==> src/rtl/aes_key_sched_ctrl.sv <==
// -----------------------------------------------------------------------------
// aes_key_sched_ctrl
// Sequencer for an iterative AES-128 key scheduler that feeds round keys to a
// decryption datapath in descending order (RK10 first, RK0 last).
//
// A session loads the cipher key into the scheduler, walks it forward to RK10,
// then serves keys 10..0 over a valid/ready handshake. The scheduler steps
// backwards one round per accepted key.
//
// Ports
//   clk, rst            clock (rising edge), synchronous active-high reset
//   start, key_in       begin a session; key_in captured when start is accepted
//   busy                session in progress (load, expand or serve)
//   ks_control_signal   scheduler op: 00 hold, 01 load, 10 forward, 11 reverse
//   ks_round_number     Rcon index for the forward/reverse step
//   ks_load_key         registered copy of the captured cipher key
//   ks_round_key        current round key held by the scheduler
//   rk_valid/rk_ready   round-key handshake towards the consumer
//   rk_data             pass-through of ks_round_key
//   rk_index            round index of rk_data (10 down to 0)
//   rk_last             rk_valid and rk_index == 0
// -----------------------------------------------------------------------------
module aes_key_sched_ctrl #(
    parameter int NUM_ROUNDS = 10,
    parameter int KEY_W      = 128
) (
    input  logic             clk,
    input  logic             rst,
    input  logic             start,
    input  logic [KEY_W-1:0] key_in,
    output logic             busy,
    output logic [1:0]       ks_control_signal,
    output logic [3:0]       ks_round_number,
    output logic [KEY_W-1:0] ks_load_key,
    input  logic [KEY_W-1:0] ks_round_key,
    output logic             rk_valid,
    input  logic             rk_ready,
    output logic [KEY_W-1:0] rk_data,
    output logic [3:0]       rk_index,
    output logic             rk_last
);

    localparam logic [3:0] LP_LAST = 4'(NUM_ROUNDS);

    localparam logic [1:0] CTRL_HOLD = 2'b00;
    localparam logic [1:0] CTRL_LOAD = 2'b01;
    localparam logic [1:0] CTRL_FWD  = 2'b10;
    localparam logic [1:0] CTRL_REV  = 2'b11;

    typedef enum logic [1:0] {
        ST_IDLE   = 2'd0,
        ST_LOAD   = 2'd1,
        ST_EXPAND = 2'd2,
        ST_SERVE  = 2'd3
    } state_t;

    state_t             r_state;
    logic [3:0]         r_round;
    logic               r_busy;
    logic               r_rk_valid;
    logic [3:0]         r_rk_index;
    logic               r_rk_last;
    logic [KEY_W-1:0]   r_load_key;

    state_t             w_state_nxt;
    logic [3:0]         w_round_nxt;
    logic               w_busy_nxt;
    logic               w_valid_nxt;
    logic [3:0]         w_index_nxt;
    logic               w_last_nxt;
    logic [KEY_W-1:0]   w_load_key_nxt;
    logic [1:0]         w_ctrl;
    logic [3:0]         w_rnum;
    logic               w_hs;

    assign w_hs = r_rk_valid & rk_ready;

    // State, counter and registered outputs; reset aborts any session at once.
    always_ff @(posedge clk) begin
        if (rst) begin
            r_state    <= ST_IDLE;
            r_round    <= 4'd0;
            r_busy     <= 1'b0;
            r_rk_valid <= 1'b0;
            r_rk_index <= 4'd0;
            r_rk_last  <= 1'b0;
            r_load_key <= '0;
        end else begin
            r_state    <= w_state_nxt;
            r_round    <= w_round_nxt;
            r_busy     <= w_busy_nxt;
            r_rk_valid <= w_valid_nxt;
            r_rk_index <= w_index_nxt;
            r_rk_last  <= w_last_nxt;
            r_load_key <= w_load_key_nxt;
        end
    end

    // Next-state logic and the combinational scheduler command.
    always_comb begin
        w_state_nxt    = r_state;
        w_round_nxt    = r_round;
        w_busy_nxt     = r_busy;
        w_valid_nxt    = r_rk_valid;
        w_index_nxt    = r_rk_index;
        w_load_key_nxt = r_load_key;
        w_ctrl         = CTRL_HOLD;
        w_rnum         = 4'd0;

        case (r_state)
            ST_IDLE: begin
                if (start) begin
                    w_load_key_nxt = key_in;
                    w_state_nxt    = ST_LOAD;
                    w_busy_nxt     = 1'b1;
                    w_round_nxt    = 4'd0;
                    w_index_nxt    = 4'd0;
                end else begin
                    w_state_nxt    = ST_IDLE;
                end
            end
            ST_LOAD: begin
                w_ctrl      = CTRL_LOAD;
                w_state_nxt = ST_EXPAND;
                w_round_nxt = 4'd1;
            end
            ST_EXPAND: begin
                w_ctrl = CTRL_FWD;
                w_rnum = r_round;
                // The step with r == NUM_ROUNDS leaves RK10 in the scheduler.
                if (r_round >= LP_LAST) begin
                    w_state_nxt = ST_SERVE;
                    w_valid_nxt = 1'b1;
                    w_index_nxt = LP_LAST;
                end else begin
                    w_round_nxt = r_round + 4'd1;
                end
            end
            ST_SERVE: begin
                if (w_hs) begin
                    if (r_rk_index != 4'd0) begin
                        // RK[i] -> RK[i-1] undoes the forward step that used Rcon[i].
                        w_ctrl      = CTRL_REV;
                        w_rnum      = r_rk_index;
                        w_index_nxt = r_rk_index - 4'd1;
                    end else begin
                        w_state_nxt = ST_IDLE;
                        w_valid_nxt = 1'b0;
                        w_busy_nxt  = 1'b0;
                    end
                end else begin
                    w_ctrl = CTRL_HOLD;
                end
            end
            default: begin
                w_state_nxt = ST_IDLE;
                w_busy_nxt  = 1'b0;
                w_valid_nxt = 1'b0;
                w_index_nxt = 4'd0;
                w_round_nxt = 4'd0;
            end
        endcase

        w_last_nxt = w_valid_nxt & (w_index_nxt == 4'd0);
    end

    assign busy              = r_busy;
    assign ks_control_signal = w_ctrl;
    assign ks_round_number   = w_rnum;
    assign ks_load_key       = r_load_key;
    assign rk_valid          = r_rk_valid;
    assign rk_data           = ks_round_key;
    assign rk_index          = r_rk_index;
    assign rk_last           = r_rk_last;

endmodule

==> config.mk <==
export PLATFORM = asap7
export DESIGN_NAME = aes_key_sched_ctrl
export DESIGN_NICKNAME = d
export VERILOG_FILES = /design/src/rtl/aes_key_sched_ctrl.sv
export SDC_FILE = /design/constraint.sdc
export NUM_CORES = 1
export LEC_CHECK = 0
export BUFFER_PORTS_ARGS = -buffer_cell BUFx2_ASAP7_75t_R
export CAP_MARGIN = 20
export CORE_AREA = 1 1 17.3 17.5
export CORNER = BC
export DETAILED_ROUTE_END_ITERATION = 8
export DIE_AREA = 0 0 18.3 18.5
export HOLD_SLACK_MARGIN = 2.0
export PLACE_DENSITY = 0.67
export SLEW_MARGIN = 20
export SYNTH_ARGS = -nofsm -noshare
export SYNTH_HDL_FRONTEND = slang
export SYNTH_SLANG_ARGS = --single-unit
export TNS_END_PERCENT = 20
==> constraint.sdc <==
# times in ps, capacitances in fF
create_clock -name clk -period 210 [get_ports clk]
set_input_delay 21 -clock clk [delete_from_list [all_inputs] [get_ports clk]]
set_output_delay 21 -clock clk [all_outputs]
set_load 2 [all_outputs]
== After elaboration in Yosys (flattened, before gate mapping) ==
Cells that the tools add are included.

* Div/mod/pow operators: 0
* Equality and inequality tests: 8
* Shift operators: 0
* Order comparisons: 1
* Add/subtract/negate cells: 2
* Multiplexer cells: 27
* Bitwise logic cells: 2
* Reduce and logical (&&, ||, !) cells: 9
* $mul: 0

{| class="wikitable"
|+ Operator list
! operator !! number
|-
| 4-bit two-way mux || 8
|-
| 4-bit case mux with 3 select lines || 2
|-
| 2-bit two-way mux || 5
|-
| 2-bit != test (second input constant) || 5
|-
| 2-bit case mux with 4 select lines || 1
|-
| 4-bit case mux with 2 select lines || 1
|-
| 1-bit two-way mux || 7
|-
| 2-bit case mux with 3 select lines || 1
|-
| 3-bit AND reduction || 2
|-
| 4-bit by 1-bit adder with 4-bit output (second input constant) || 1
|-
| 2-bit equality test (second input constant) || 2
|-
| 4-bit greater-or-equal comparator (second input constant) || 1
|-
| 4-bit zero test || 1
|-
| 1-bit case mux with 2 select lines || 2
|-
| 4-bit AND reduction || 1
|-
| 4-bit nonzero test || 1
|-
| 4-bit by 1-bit subtractor with 4-bit output (second input constant) || 1
|-
| 3-bit nonzero test || 1
|-
| 1-bit AND || 2
|-
| 2-bit by 1-bit equality test with 1-bit output (second input constant) || 1
|-
| 2-bit zero test || 1
|-
| 2-bit AND reduction || 1
|-
| 2-bit nonzero test || 1
|}

* Input port bits: 260
* Memories kept: 0
* Output and inout port bits: 269
* ROM bits: 0
* Bits in writable memories: 0
* Word-level logic and storage cells: 56
* Bits in latches: 0
* Flip-flop bits (word level): 141

== Longest topological paths before layout ==
Gate-level depths: netlist of run 1.

* Word-level depth: 6
* Depth in mapped cells: 6
* Mapped depth without buffers: 5

== Worst setup path before layout of run 1 ==
No wires, ideal clock.

* Path kind: register -> register
* From: reg r_state[0]
* To: reg r_rk_last (netlist: rk_last)
* Clock period less this slack: 180.8 ps
* Arrival: 165.5 ps
* Slack: 29.2 ps
* Cell stages (with the launch flop): 7
* Path through: DFFHQNx1 -> INVx2 -> OR3x2 -> BUFx12f -> NAND2x1 -> AO22x1 -> AND4x2

* Cells in the longest elaborated chain, start to end: 4

{| class="wikitable"
|+ RTL lines
! element !! RTL line !! source
|-
| start, declared || 57 || <nowiki>state_t r_state;</nowiki>
|-
| start signal, assigned || 89 || <nowiki>r_state <= w_state_nxt;</nowiki>
|-
| 2-bit equality test / 2-bit zero test (equally long branches) || 110 || <nowiki>case (r_state)</nowiki>
|-
| 4-bit case mux with 3 select lines || 110 ||
|-
| 4-bit zero test || 164 || <nowiki>w_last_nxt = w_valid_nxt & (w_index_nxt == 4'd0);</nowiki>
|-
| 1-bit AND (*) || 164 ||
|-
| end signal, assigned || 94 || <nowiki>r_rk_last <= w_last_nxt;</nowiki>
|-
| end, declared || 62 || <nowiki>logic r_rk_last;</nowiki>
|}

Mark *: on every way between the ends. The rest lies on a longest branch, timed or not.
A chain may end at the register's enable or synchronous reset.

== Worst setup path after layout of run 1 ==
* From: reg r_state[1]
* To: out ks_control_signal[1]

* Cells in the longest elaborated chain, start to end: 2

{| class="wikitable"
|+ RTL lines
! element !! RTL line !! source
|-
| 2-bit equality test / 2-bit by 1-bit equality test with 1-bit output (equally long branches) || 110 ||
|-
| 2-bit case mux with 3 select lines (*) || 110 ||
|-
| end, declared || 32 || <nowiki>output logic [1:0] ks_control_signal,</nowiki>
|}

Marked as above.

==> results of run 1 <==
## registers in the layout (all words and copies together), names as in the netlist
register	flops
busy	1
r_round	4
rk_valid	1
r_state	2
rk_last	1
rk_index	4
ks_load_key	128
## where the power goes
group / leakage (nW) / total (mW) / switching [mW] / internal, mW
combinational: 53.4 / 0.641 / 0.283 / 0.358
sequential: 22.7 / 1.17 / 0.0277 / 1.14
clock: 5.55 / 1.17 / 0.475 / 0.694
## cell type report
class	count	share of cell area [%]
tap	120	2.822
clock inverter	10	1.352
inverter	145	5.162
sequential	141	33.16
multi-input combinational	326	26.94
timing repair buffer	435	26.64
clock buffer	22	3.927
## routing by layer
layer | track usage [%] | up-vias
M5 | 3.323 | 88
M6 | 2.173 | 6
M3 | 13.03 | 544
M4 | 4.083 | 297
M1 | - | 2934
M2 | 18.76 | 3747
M7 | 0 | -
## timing repair
item | in CTS | in global routing
pin swaps | 2 | 5
setup buffers | 6 | 2
endpoints found under the setup margin | 6 | 55
hold buffers | 134 | 0
hold endpoints to repair | 140 | 0
resized for setup | 13 | 1
## placed cells by master, fill, tap and decap left out, types with 2 or more instances in the layout
| cell | instances |
|---|---|
| BUFx2 | 401 |
| INVx1 | 141 |
| DFFHQNx1 | 141 |
| OR2x2 | 131 |
| OA211x2 | 129 |
| BUFx3 | 26 |
| BUFx10 | 16 |
| OR3x1 | 9 |
| NOR2x1 | 8 |
| BUFx6f | 8 |
| AO21x1 | 7 |
| AND3x1 | 6 |
| NAND2x1 | 6 |
| INVx2 | 4 |
| AO32x1 | 4 |
| AND2x2 | 4 |
| AOI21x1 | 4 |
| BUFx24 | 4 |
| INVx5 | 3 |
| AND4x1 | 2 |
| OR4x1 | 2 |
| AND3x4 | 2 |
| XNOR2x2 | 2 |
| OA22x2 | 2 |
| AO221x1 | 2 |
| INVx3 | 2 |
| CKINVDCx5p33 | 2 |
| INVx6 | 2 |
## critical path, cell delays in order (launching register included)
cell and delay (ps):
DFFHQNx1 41, BUFx6f 17, BUFx6f 12, OR4x1 28, NOR2x1 11, OR2x2 15, BUFx3 13
## kinds of logic (layout without fill, tap and decap cells)
group / after synthesis / in the layout / synth area share (%)
simple gates: 173 / 173 / 16.19
buf+inv: 318 / 612 / 21.12
xor+xnor: 2 / 2 / 0.3409
compound gates: 151 / 151 / 18.66
flops: 141 / 141 / 43.69
## metrics by stage
stage | worst slack (ps) | setup TNS [ps] | util (%) | total power [mW] | hold WS (ps)
detailed placement | 24.40 | 0 | 40.46 | 1.773 | 42.04
finish | -12.31 | -94.82 | 47.09 | 2.980 | 6.355
floorplan | 29.20 | 0 | - | 1.664 | 16.74
global placement | 25.36 | 0 | 40.46 | 1.772 | 42.04
CTS | -13.77 | -45.97 | 46.99 | 3.002 | 4.234
global route | -19.45 | -87.45 | 47.09 | 3.065 | 2.893
## path summary, 6_finish.rpt
| kind | from | end | slack, ps | cells past startpoint |
|---|---|---|---|---|
| setup / recovery | r_state[1]$_SDFFE_PP0P_ | ks_control_signal[1] | -12 | 6 |
| setup reg to reg | r_state[1]$_SDFFE_PP0P_ | ks_load_key[68]$_SDFFE_PP0P_ | -10 | 7 |
| hold reg to reg | busy$_SDFFE_PP0P_ | busy$_SDFFE_PP0P_ | 46 | 2 |
| hold / removal | key_in[86] | ks_load_key[86]$_SDFFE_PP0P_ | 6 | 4 |
==> metrics, run 1 <==
Detail Route Antenna Nets 0; Arr. time, crit path 201 ps; share of the synthesized area in the top cell type 43.69%; Final min period 222.3 ps; fin cells 1199; Final WS setup -12.31 ps; Pins Over Slew Limit 0; clock buffer depth 2; Layout Nets 1326; yosys warns 1; max cap viols 0; Initial DRC Count 157; Die Area 338.6 um^2; Root Buffer BUFx4; async set-or-reset flop fraction in the synthesized netlist 0%; crit-path max FO 2; Setup CP Type register to primary output; M4 Wirelength 292 um; leakage 81.68 nW; Tcrit/Tclk final 105.9%; CTS tree done; Hold/Removal Path Class input pin to register; fillers 1240; HPWL Detailed 1.603 mm; total grt overflow 0; Placed Cells 1026; Yosys reg bits 141; CP Launch Type register; worst slew pin tran 98.97 ps; area of the multi-input gates 33.40 um^2; first-pass GRT wire length 3.612 mm; vias in the first global route 7224; Clock transition at path regs 13 ps; failing checks negative setup slack; Placer Congestion 0.5372; Cells after Synth 785; number of distinct library cells after synthesis 27; htree depth 4; DRC Markers 0; Chip Width 18.30 um; fmax 4.498 GHz; total clock sinks 141; Setup Viol. Count Final 24; share of post-route cells with drive strength above 1 69.05%; drt wl/cell 1.949 um; unrepaired setup endpoints after global routing true; storage element area 41.12 um^2; TritonRoute pass-1 iters 3; via/cell ratio 6.352; max_slew headroom 69.07%; CP endpoint kind primary output; Core Box Area 263.3 um^2; register area share after synthesis 43.69%; Synth area leader DFFHQNx1; most common flop cell mapped by yosys DFFHQNx1; Setup Skew 4.548 ps; number of port buffers 272; total CTS buffers 17; synthesized area per cell 0.1199 um^2; drt total wl 2.337 mm; detailed-route via count 7616; GRT Total Usage 8.122%; PwrDens 24040 nW/um^2; Fin. Hold Viols 0; number of antenna diodes 0; Skew-Pair Late Insertion Delay 62 ps; Site Rows 60; post-synthesis cell area 94.10 um^2; top-count cell post-synth BUFx2; status complete, but fails checks; Max rail drop VDD 9.078 mV; largest net degree at the start of global routing 61; Area after DPL 106.5 um^2; top cells by count, synth BUFx2 (161), INVx1 (142), DFFHQNx1 (141), OR2x2 (131), OA211x2 (129); Area Overhead vs Synth 31.78%; Critical Path RT 189 ps; largest cells by area after synthesis DFFHQNx1 (44%), OA211x2 (16%), BUFx2 (12%); Final Instance Area 124.0 um^2; wl on M2 906 um; Top Ports 529; Initial Util 35.74%; Die Span Y 18.50 um; DR WL M3 910 um; net count after synthesis 1045
(Power assumes the default switching activity.)
==> inputs of run 2 (changes only) <==
Settings changed: MAX_ROUTING_LAYER from default to M5.
==> run 2 against run 1 <==
The run still ends with negative setup slack unresolved. Worst setup slack better by 11 ps. Clock skew is 0.50 ps lower. Clock-buffer cell count is 1 higher.
==> metrics, run 2 (synthesis results as in run 1) <==
status complete, but fails checks; failing checks negative setup slack; pre-CTS setup slack 26.66 ps (+2.257 ps); cell internal pwr 2.204 mW (+0.44%); leakage 82.22 nW (+0.66%); Area after DPL 106.3 um^2 (-0.19%); Initial DRC Count 145 (-7.6%); Pins Over Slew Limit 0 (unchanged); HPWL Detailed 1.619 mm (+1.0%); htree depth 4 (unchanged); total grt overflow 0 (unchanged); CP endpoint kind primary output; Critical Path RT 189 ps (about the same); Site Rows 60 (unchanged); flop2flop setup slack 14 ps (+23 ps); via/cell ratio 6.233 (-1.9%); most common cell after layout, fill and taps aside BUFx2; most frequent cells in the layout BUFx2 (401), INVx1 (141), DFFHQNx1 (140), OR2x2 (131), OA211x2 (129); worst path bufs/invs 2 (-1); Clock transition at path regs 15 ps (about the same); Tcrit/Tclk final 100.7% (-5.2 points); number of antenna diodes 0 (unchanged); largest net degree at the start of global routing 62 (+1.6%); crit-path max FO 4 (+2); Initial Util 35.74% (unchanged); total clock sinks 141 (unchanged); Top Ports 529 (unchanged); Chip Width 18.30 um (unchanged); fmax 4.730 GHz (+5.2%); unrepaired setup endpoints after global routing true; Hold/Removal Path Class input pin to register; Final Instance Area 124.3 um^2 (+0.20%); detailed-route via count 7492 (-1.6%); PwrDens 24060 nW/um^2 (+0.11%); drt total wl 2.320 mm (-0.73%); max cap viols 0 (unchanged); Detail Route Antenna Nets 0 (unchanged); hold path endpoint ks_load_key[43]$_SDFFE_PP0P_; Die Area 338.6 um^2 (unchanged); clock buffer depth 2 (unchanged); Max rail drop VDD 8.705 mV (-4.1%); Layout Nets 1329 (+0.23%); DRC Markers 0 (unchanged); Setup Viol. Count Final 2 (-92%); Final min period 211.4 ps (-10.91 ps); Final WS setup -1.398 ps (+10.91 ps); Hold Path Stages 4 (unchanged); share of post-route cells with drive strength above 1 69.32% (+0.27 points); Root Buffer BUFx4; WP depth 5 (-1); Seq pwr share 39.1% (about the same); worst reg2reg path startpoint r_state[0]$_SDFFE_PP0P_; reg-to-reg endpoint ks_load_key[16]$_SDFFE_PP0P_; number of port buffers 272 (unchanged); total CTS buffers 17 (unchanged); total chip power 2.990 mW (+0.31%); CP max stage cell DFFHQNx1; Setup CP Type register to primary output; Die Span Y 18.50 um (unchanged); Fin. Hold Viols 0 (unchanged); CTS tree done; first-pass GRT wire length 3.639 mm (+0.75%); combinational share of power 21.2% (-0.3 points); hold path startpoint key_in[43]; Switching Fraction 26.27% (-0.094 points); clock power share 39.6% (+0.4 points); CP Launch Type register; Arr. time, crit path 190 ps (-11 ps); TritonRoute pass-1 iters 4 (+1); Core Box Area 263.3 um^2 (unchanged); worst slew pin tran 84.13 ps (-14.84 ps); P_sw 785.4 uW (about the same); max_slew headroom 73.71% (+4.6 points); cell depth of the worst flop-to-flop path 5 (-2); vias in the first global route 7190 (-0.47%); Max stage delay on crit path 41 ps (about the same); max FFs per register 128 (unchanged); Skew-Pair Late Insertion Delay 62 ps (about the same); Area Overhead vs Synth 32.04%; Top delay family on crit path simple AND/OR/NAND/NOR gates; cells along the critical path BUFx6f, OR4x1, NOR2x1, OR2x2, BUFx3; Setup Skew 4.051 ps (-0.4973 ps); drt wl/cell 1.930 um (-0.98%); GRT Total Usage 10.62% (+2.5 points); Placer Congestion 0.5761 (+7.2%)
## run 2: metal layers
metal / wire [um] / track usage [%]
M6: 0 / -
M5: 159 / 3.347
M3: 915 / 13.38
M7: 0 / -
M2: 958 / 19.53
M4: 286 / 4.346
## run 2: area by class of cell
type / count / area [um^2]
fillers: 1266 / 139.1
repair buffers: 438 / 33.11
well taps: 120 / 3.499
flip-flops and latches: 141 / 41.13
clock buffers: 23 / 5.030
clock inverters: 9 / 1.604
multi-input cells: 326 / 33.48
inverters: 145 / 6.401
## run 2: worst min-delay path: cells and delay by family
| family | cells | cell delay (ps) |
|---|---|---|
| simple gates | 1 | 15 |
| buf+inv | 2 | 22 |
| compound gates | 1 | 23 |
## run 2: metrics by stage
| step | util (%) | std cells | hold WS (ps) | TNS (ps) |
|---|---|---|---|---|
| 6_report | 47.19 | 1202 | 6.182 | -1.507 |
| 5_1_grt | 47.19 | 1202 | 2.304 | -44.93 |
| 4_1_cts | 47.12 | 1201 | 3.851 | -6.096 |
| 3_5_place_dp | 40.38 | 1025 | 42.05 | 0 |
| 3_3_place_gp | 40.38 | 1025 | 42.05 | 0 |
| 2_1_floorplan | - | 785 | 16.74 | 0 |
## run 2: power by group through the flow
stage | registers, mW | clock network, mW | logic [mW]
6_report | 1.17 | 1.19 | 0.635
3_5_place_dp | 1.20 | 0 | 0.570
5_1_grt | 1.17 | 1.24 | 0.666
3_3_place_gp | 1.20 | 0 | 0.568
2_1_floorplan | 1.20 | 0 | 0.466
4_1_cts | 1.17 | 1.20 | 0.636
## run 2: how the worst max path moves through the flow
stage | start | endpoint | slack [ps]
final | r_state[0]$_SDFFE_PP0P_ | ks_control_signal[1] | -1
after floorplan | r_state[0]$_SDFFE_PP0P_ | rk_last$_SDFF_PP0_ | 29
after detailed placement | r_state[0]$_SDFFE_PP0P_ | ks_load_key[77]$_SDFFE_PP0P_ | 27
after CTS | r_state[1]$_SDFFE_PP0P_ | ks_control_signal[1] | -4
after global placement | r_state[0]$_SDFFE_PP0P_ | ks_load_key[78]$_SDFFE_PP0P_ | 27
after global routing | r_state[1]$_SDFFE_PP0P_ | ks_control_signal[1] | -9
## run 2: repair_timing
item | CTS | global route
cloned | 0 | 0
resized for setup | 14 | 1
setup buffers | 10 | 1
setup endpoints to repair | 6 | 30
hold buffers | 135 | 0
pin swaps | 3 | 1
hold endpoints to repair | 138 | 0
==> inputs of run 3 (changes only) <==
Settings changed: RECOVER_POWER from default to 100.
==> run 3 against run 2 <==
The run still ends with negative setup slack unresolved. Die area stayed put. Combinational power hardly changed. Maximum frequency is 0.40% lower. Sequential share of layout area hardly changed. Utilization hardly changed. Global-route usage stayed put. Worst setup slack worse by 0.85 ps. Final cell count stayed put. Critical path depth stayed put. Clock skew is 0.32 ps higher. Clock-buffer cell count stayed put. Largest power group unchanged.
==> metrics, run 3 (synthesis results as in run 1) <==
GRT Total Usage 10.62% (unchanged); drt wl/cell 1.927 um (-0.17%); Root Buffer BUFx4; HPWL Detailed 1.619 mm (unchanged); total clock sinks 141 (unchanged); share of post-route cells with drive strength above 1 69.13% (-0.18 points); TritonRoute pass-1 iters 4 (unchanged); Final WS setup -2.247 ps (-0.8496 ps); Detail Route Antenna Nets 0 (unchanged); Initial DRC Count 145 (unchanged); detailed-route via count 7497 (+0.067%); Setup Viol. Count Final 4 (+2); Final min period 212.2 ps (+0.8496 ps); CP max stage cell DFFHQNx1; cell internal pwr 2.203 mW (about the same); CTS tree done; PwrDens 24070 nW/um^2 (about the same); Layout Nets 1329 (unchanged); Hold/Removal Path Class input pin to register; failing checks negative setup slack; clock buffer depth 2 (unchanged); fmax 4.711 GHz (-0.40%); P_sw 784.4 uW (-0.13%); total grt overflow 0 (unchanged); most common cell after layout, fill and taps aside BUFx2; Skew-Pair Late Insertion Delay 63 ps (about the same); total chip power 2.988 mW (about the same); final core occ 47.14% (-0.050 points); Core Box Area 263.3 um^2 (unchanged); Top Ports 529 (unchanged); number of port buffers 272 (unchanged); Max stage delay on crit path 42 ps (about the same); flop2flop setup slack 2 ps (-12 ps); worst slew pin tran 95.98 ps (+11.85 ps); Clock transition at path regs 15 ps (about the same); clock power share 39.6% (about the same); max cap viols 0 (unchanged); Max rail drop VDD 8.706 mV (about the same); combinational share of power 21.2% (about the same); max FFs per register 128 (unchanged); Initial Util 35.74% (unchanged); max_slew headroom 70.01% (-3.7 points); cells along the critical path BUFx6f, OR4x1, NOR2x1, OR2x2, BUFx3; Setup CP Type register to primary output; Seq pwr share 39.1% (about the same); fillers 1269 (+0.24%); most frequent cells in the layout BUFx2 (408), INVx1 (142), DFFHQNx1 (140), OR2x2 (131), OA211x2 (129); via/cell ratio 6.237 (about the same); Arr. time, crit path 191 ps (about the same); CP Launch Type register; Setup Skew 4.374 ps (+0.3233 ps); number of antenna diodes 0 (unchanged); total CTS buffers 17 (unchanged); Critical Path RT 189 ps (about the same); drt total wl 2.316 mm (-0.17%); CP endpoint kind primary output; Chip Width 18.30 um (unchanged); DRC Markers 0 (unchanged); crit-path max FO 4 (unchanged); Pins Over Slew Limit 0 (unchanged); leakage 81.90 nW (-0.39%); first-pass GRT wire length 3.639 mm (unchanged); Switching Fraction 26.25% (about the same); Site Rows 60 (unchanged); unrepaired setup endpoints after global routing true; status complete, but fails checks; htree depth 4 (unchanged); Fin. Hold Viols 0 (unchanged); largest net degree at the start of global routing 62 (unchanged); Placer Congestion 0.5761 (unchanged); Die Area 338.6 um^2 (unchanged); vias in the first global route 7190 (unchanged); hold_ws 5.930 ps (-0.2524 ps); Area Overhead vs Synth 31.90%; Die Span Y 18.50 um (unchanged); Tcrit/Tclk final 101.1% (+0.40 points)
## run 3: layout make-up
type	count	area, um^2	area share (%)
multi-input combinational	326	33.46	26.96
timing repair buffer	438	33.01	26.59
tap	120	3.499	2.819
clock inverter	9	1.604	1.292
sequential	141	41.13	33.14
inverter	145	6.386	5.145
clock buffer	23	5.030	4.053
## run 3: through the flow
| stage | setup TNS (ps) | cell area (um^2) | instances | setup WS (ps) |
|---|---|---|---|---|
| after floorplan | 0 | 94.10 | 785 | 29.20 |
| after global placement | 0 | 106.3 | 1025 | 27.47 |
| after detailed placement | 0 | 106.3 | 1025 | 26.66 |
| after CTS | -6.096 | 124.1 | 1201 | -3.514 |
| after global routing | -221.7 | 124.1 | 1202 | -8.886 |
| final | -3.549 | 124.1 | 1202 | -2.247 |
## run 3: per-layer routing
metal	GRT usage [%]	wire length (um)	up-vias
M4	4.346	290	387
M5	3.347	158	0
M6	-	0	0
M3	13.38	912	516
M2	19.53	954	3654
M1	-	-	2940
M7	-	0	-
## run 3: path summary, 6_finish.rpt
check / start / end / depth (start not counted)
setup / recovery: r_state[1]$_SDFFE_PP0P_ / ks_control_signal[1] / 5
hold / removal: key_in[43] / ks_load_key[43]$_SDFFE_PP0P_ / 4
setup reg to reg: r_state[0]$_SDFFE_PP0P_ / ks_load_key[10]$_SDFFE_PP0P_ / 6
hold reg to reg: busy$_SDFFE_PP0P_ / busy$_SDFFE_PP0P_ / 2
## run 3: power groups by stage
| stage | clock network (mW) | logic [mW] | registers (mW) |
|---|---|---|---|
| 2_1_floorplan | 0 | 0.466 | 1.20 |
| 3_3_place_gp | 0 | 0.568 | 1.20 |
| 3_5_place_dp | 0 | 0.570 | 1.20 |
| 4_1_cts | 1.20 | 0.636 | 1.17 |
| 5_1_grt | 1.24 | 0.665 | 1.17 |
| 6_report | 1.18 | 0.634 | 1.17 |
## run 3: worst max-delay path, delay by kind of cell, from the launching register on
family	cells	cell delay [ps]
buffers and inverters	2	31
DFF	1	42
and+or+nand+nor	3	56
## run 3: timing repair
| item | in CTS | in global routing |
|---|---|---|
| setup buffers | 10 | 1 |
| gates resized for setup | 14 | 1 |
| endpoints found under the hold margin | 138 | 0 |
| hold buffers | 135 | 0 |
| pin swaps | 3 | 1 |
| endpoints found under the setup margin | 6 | 30 |
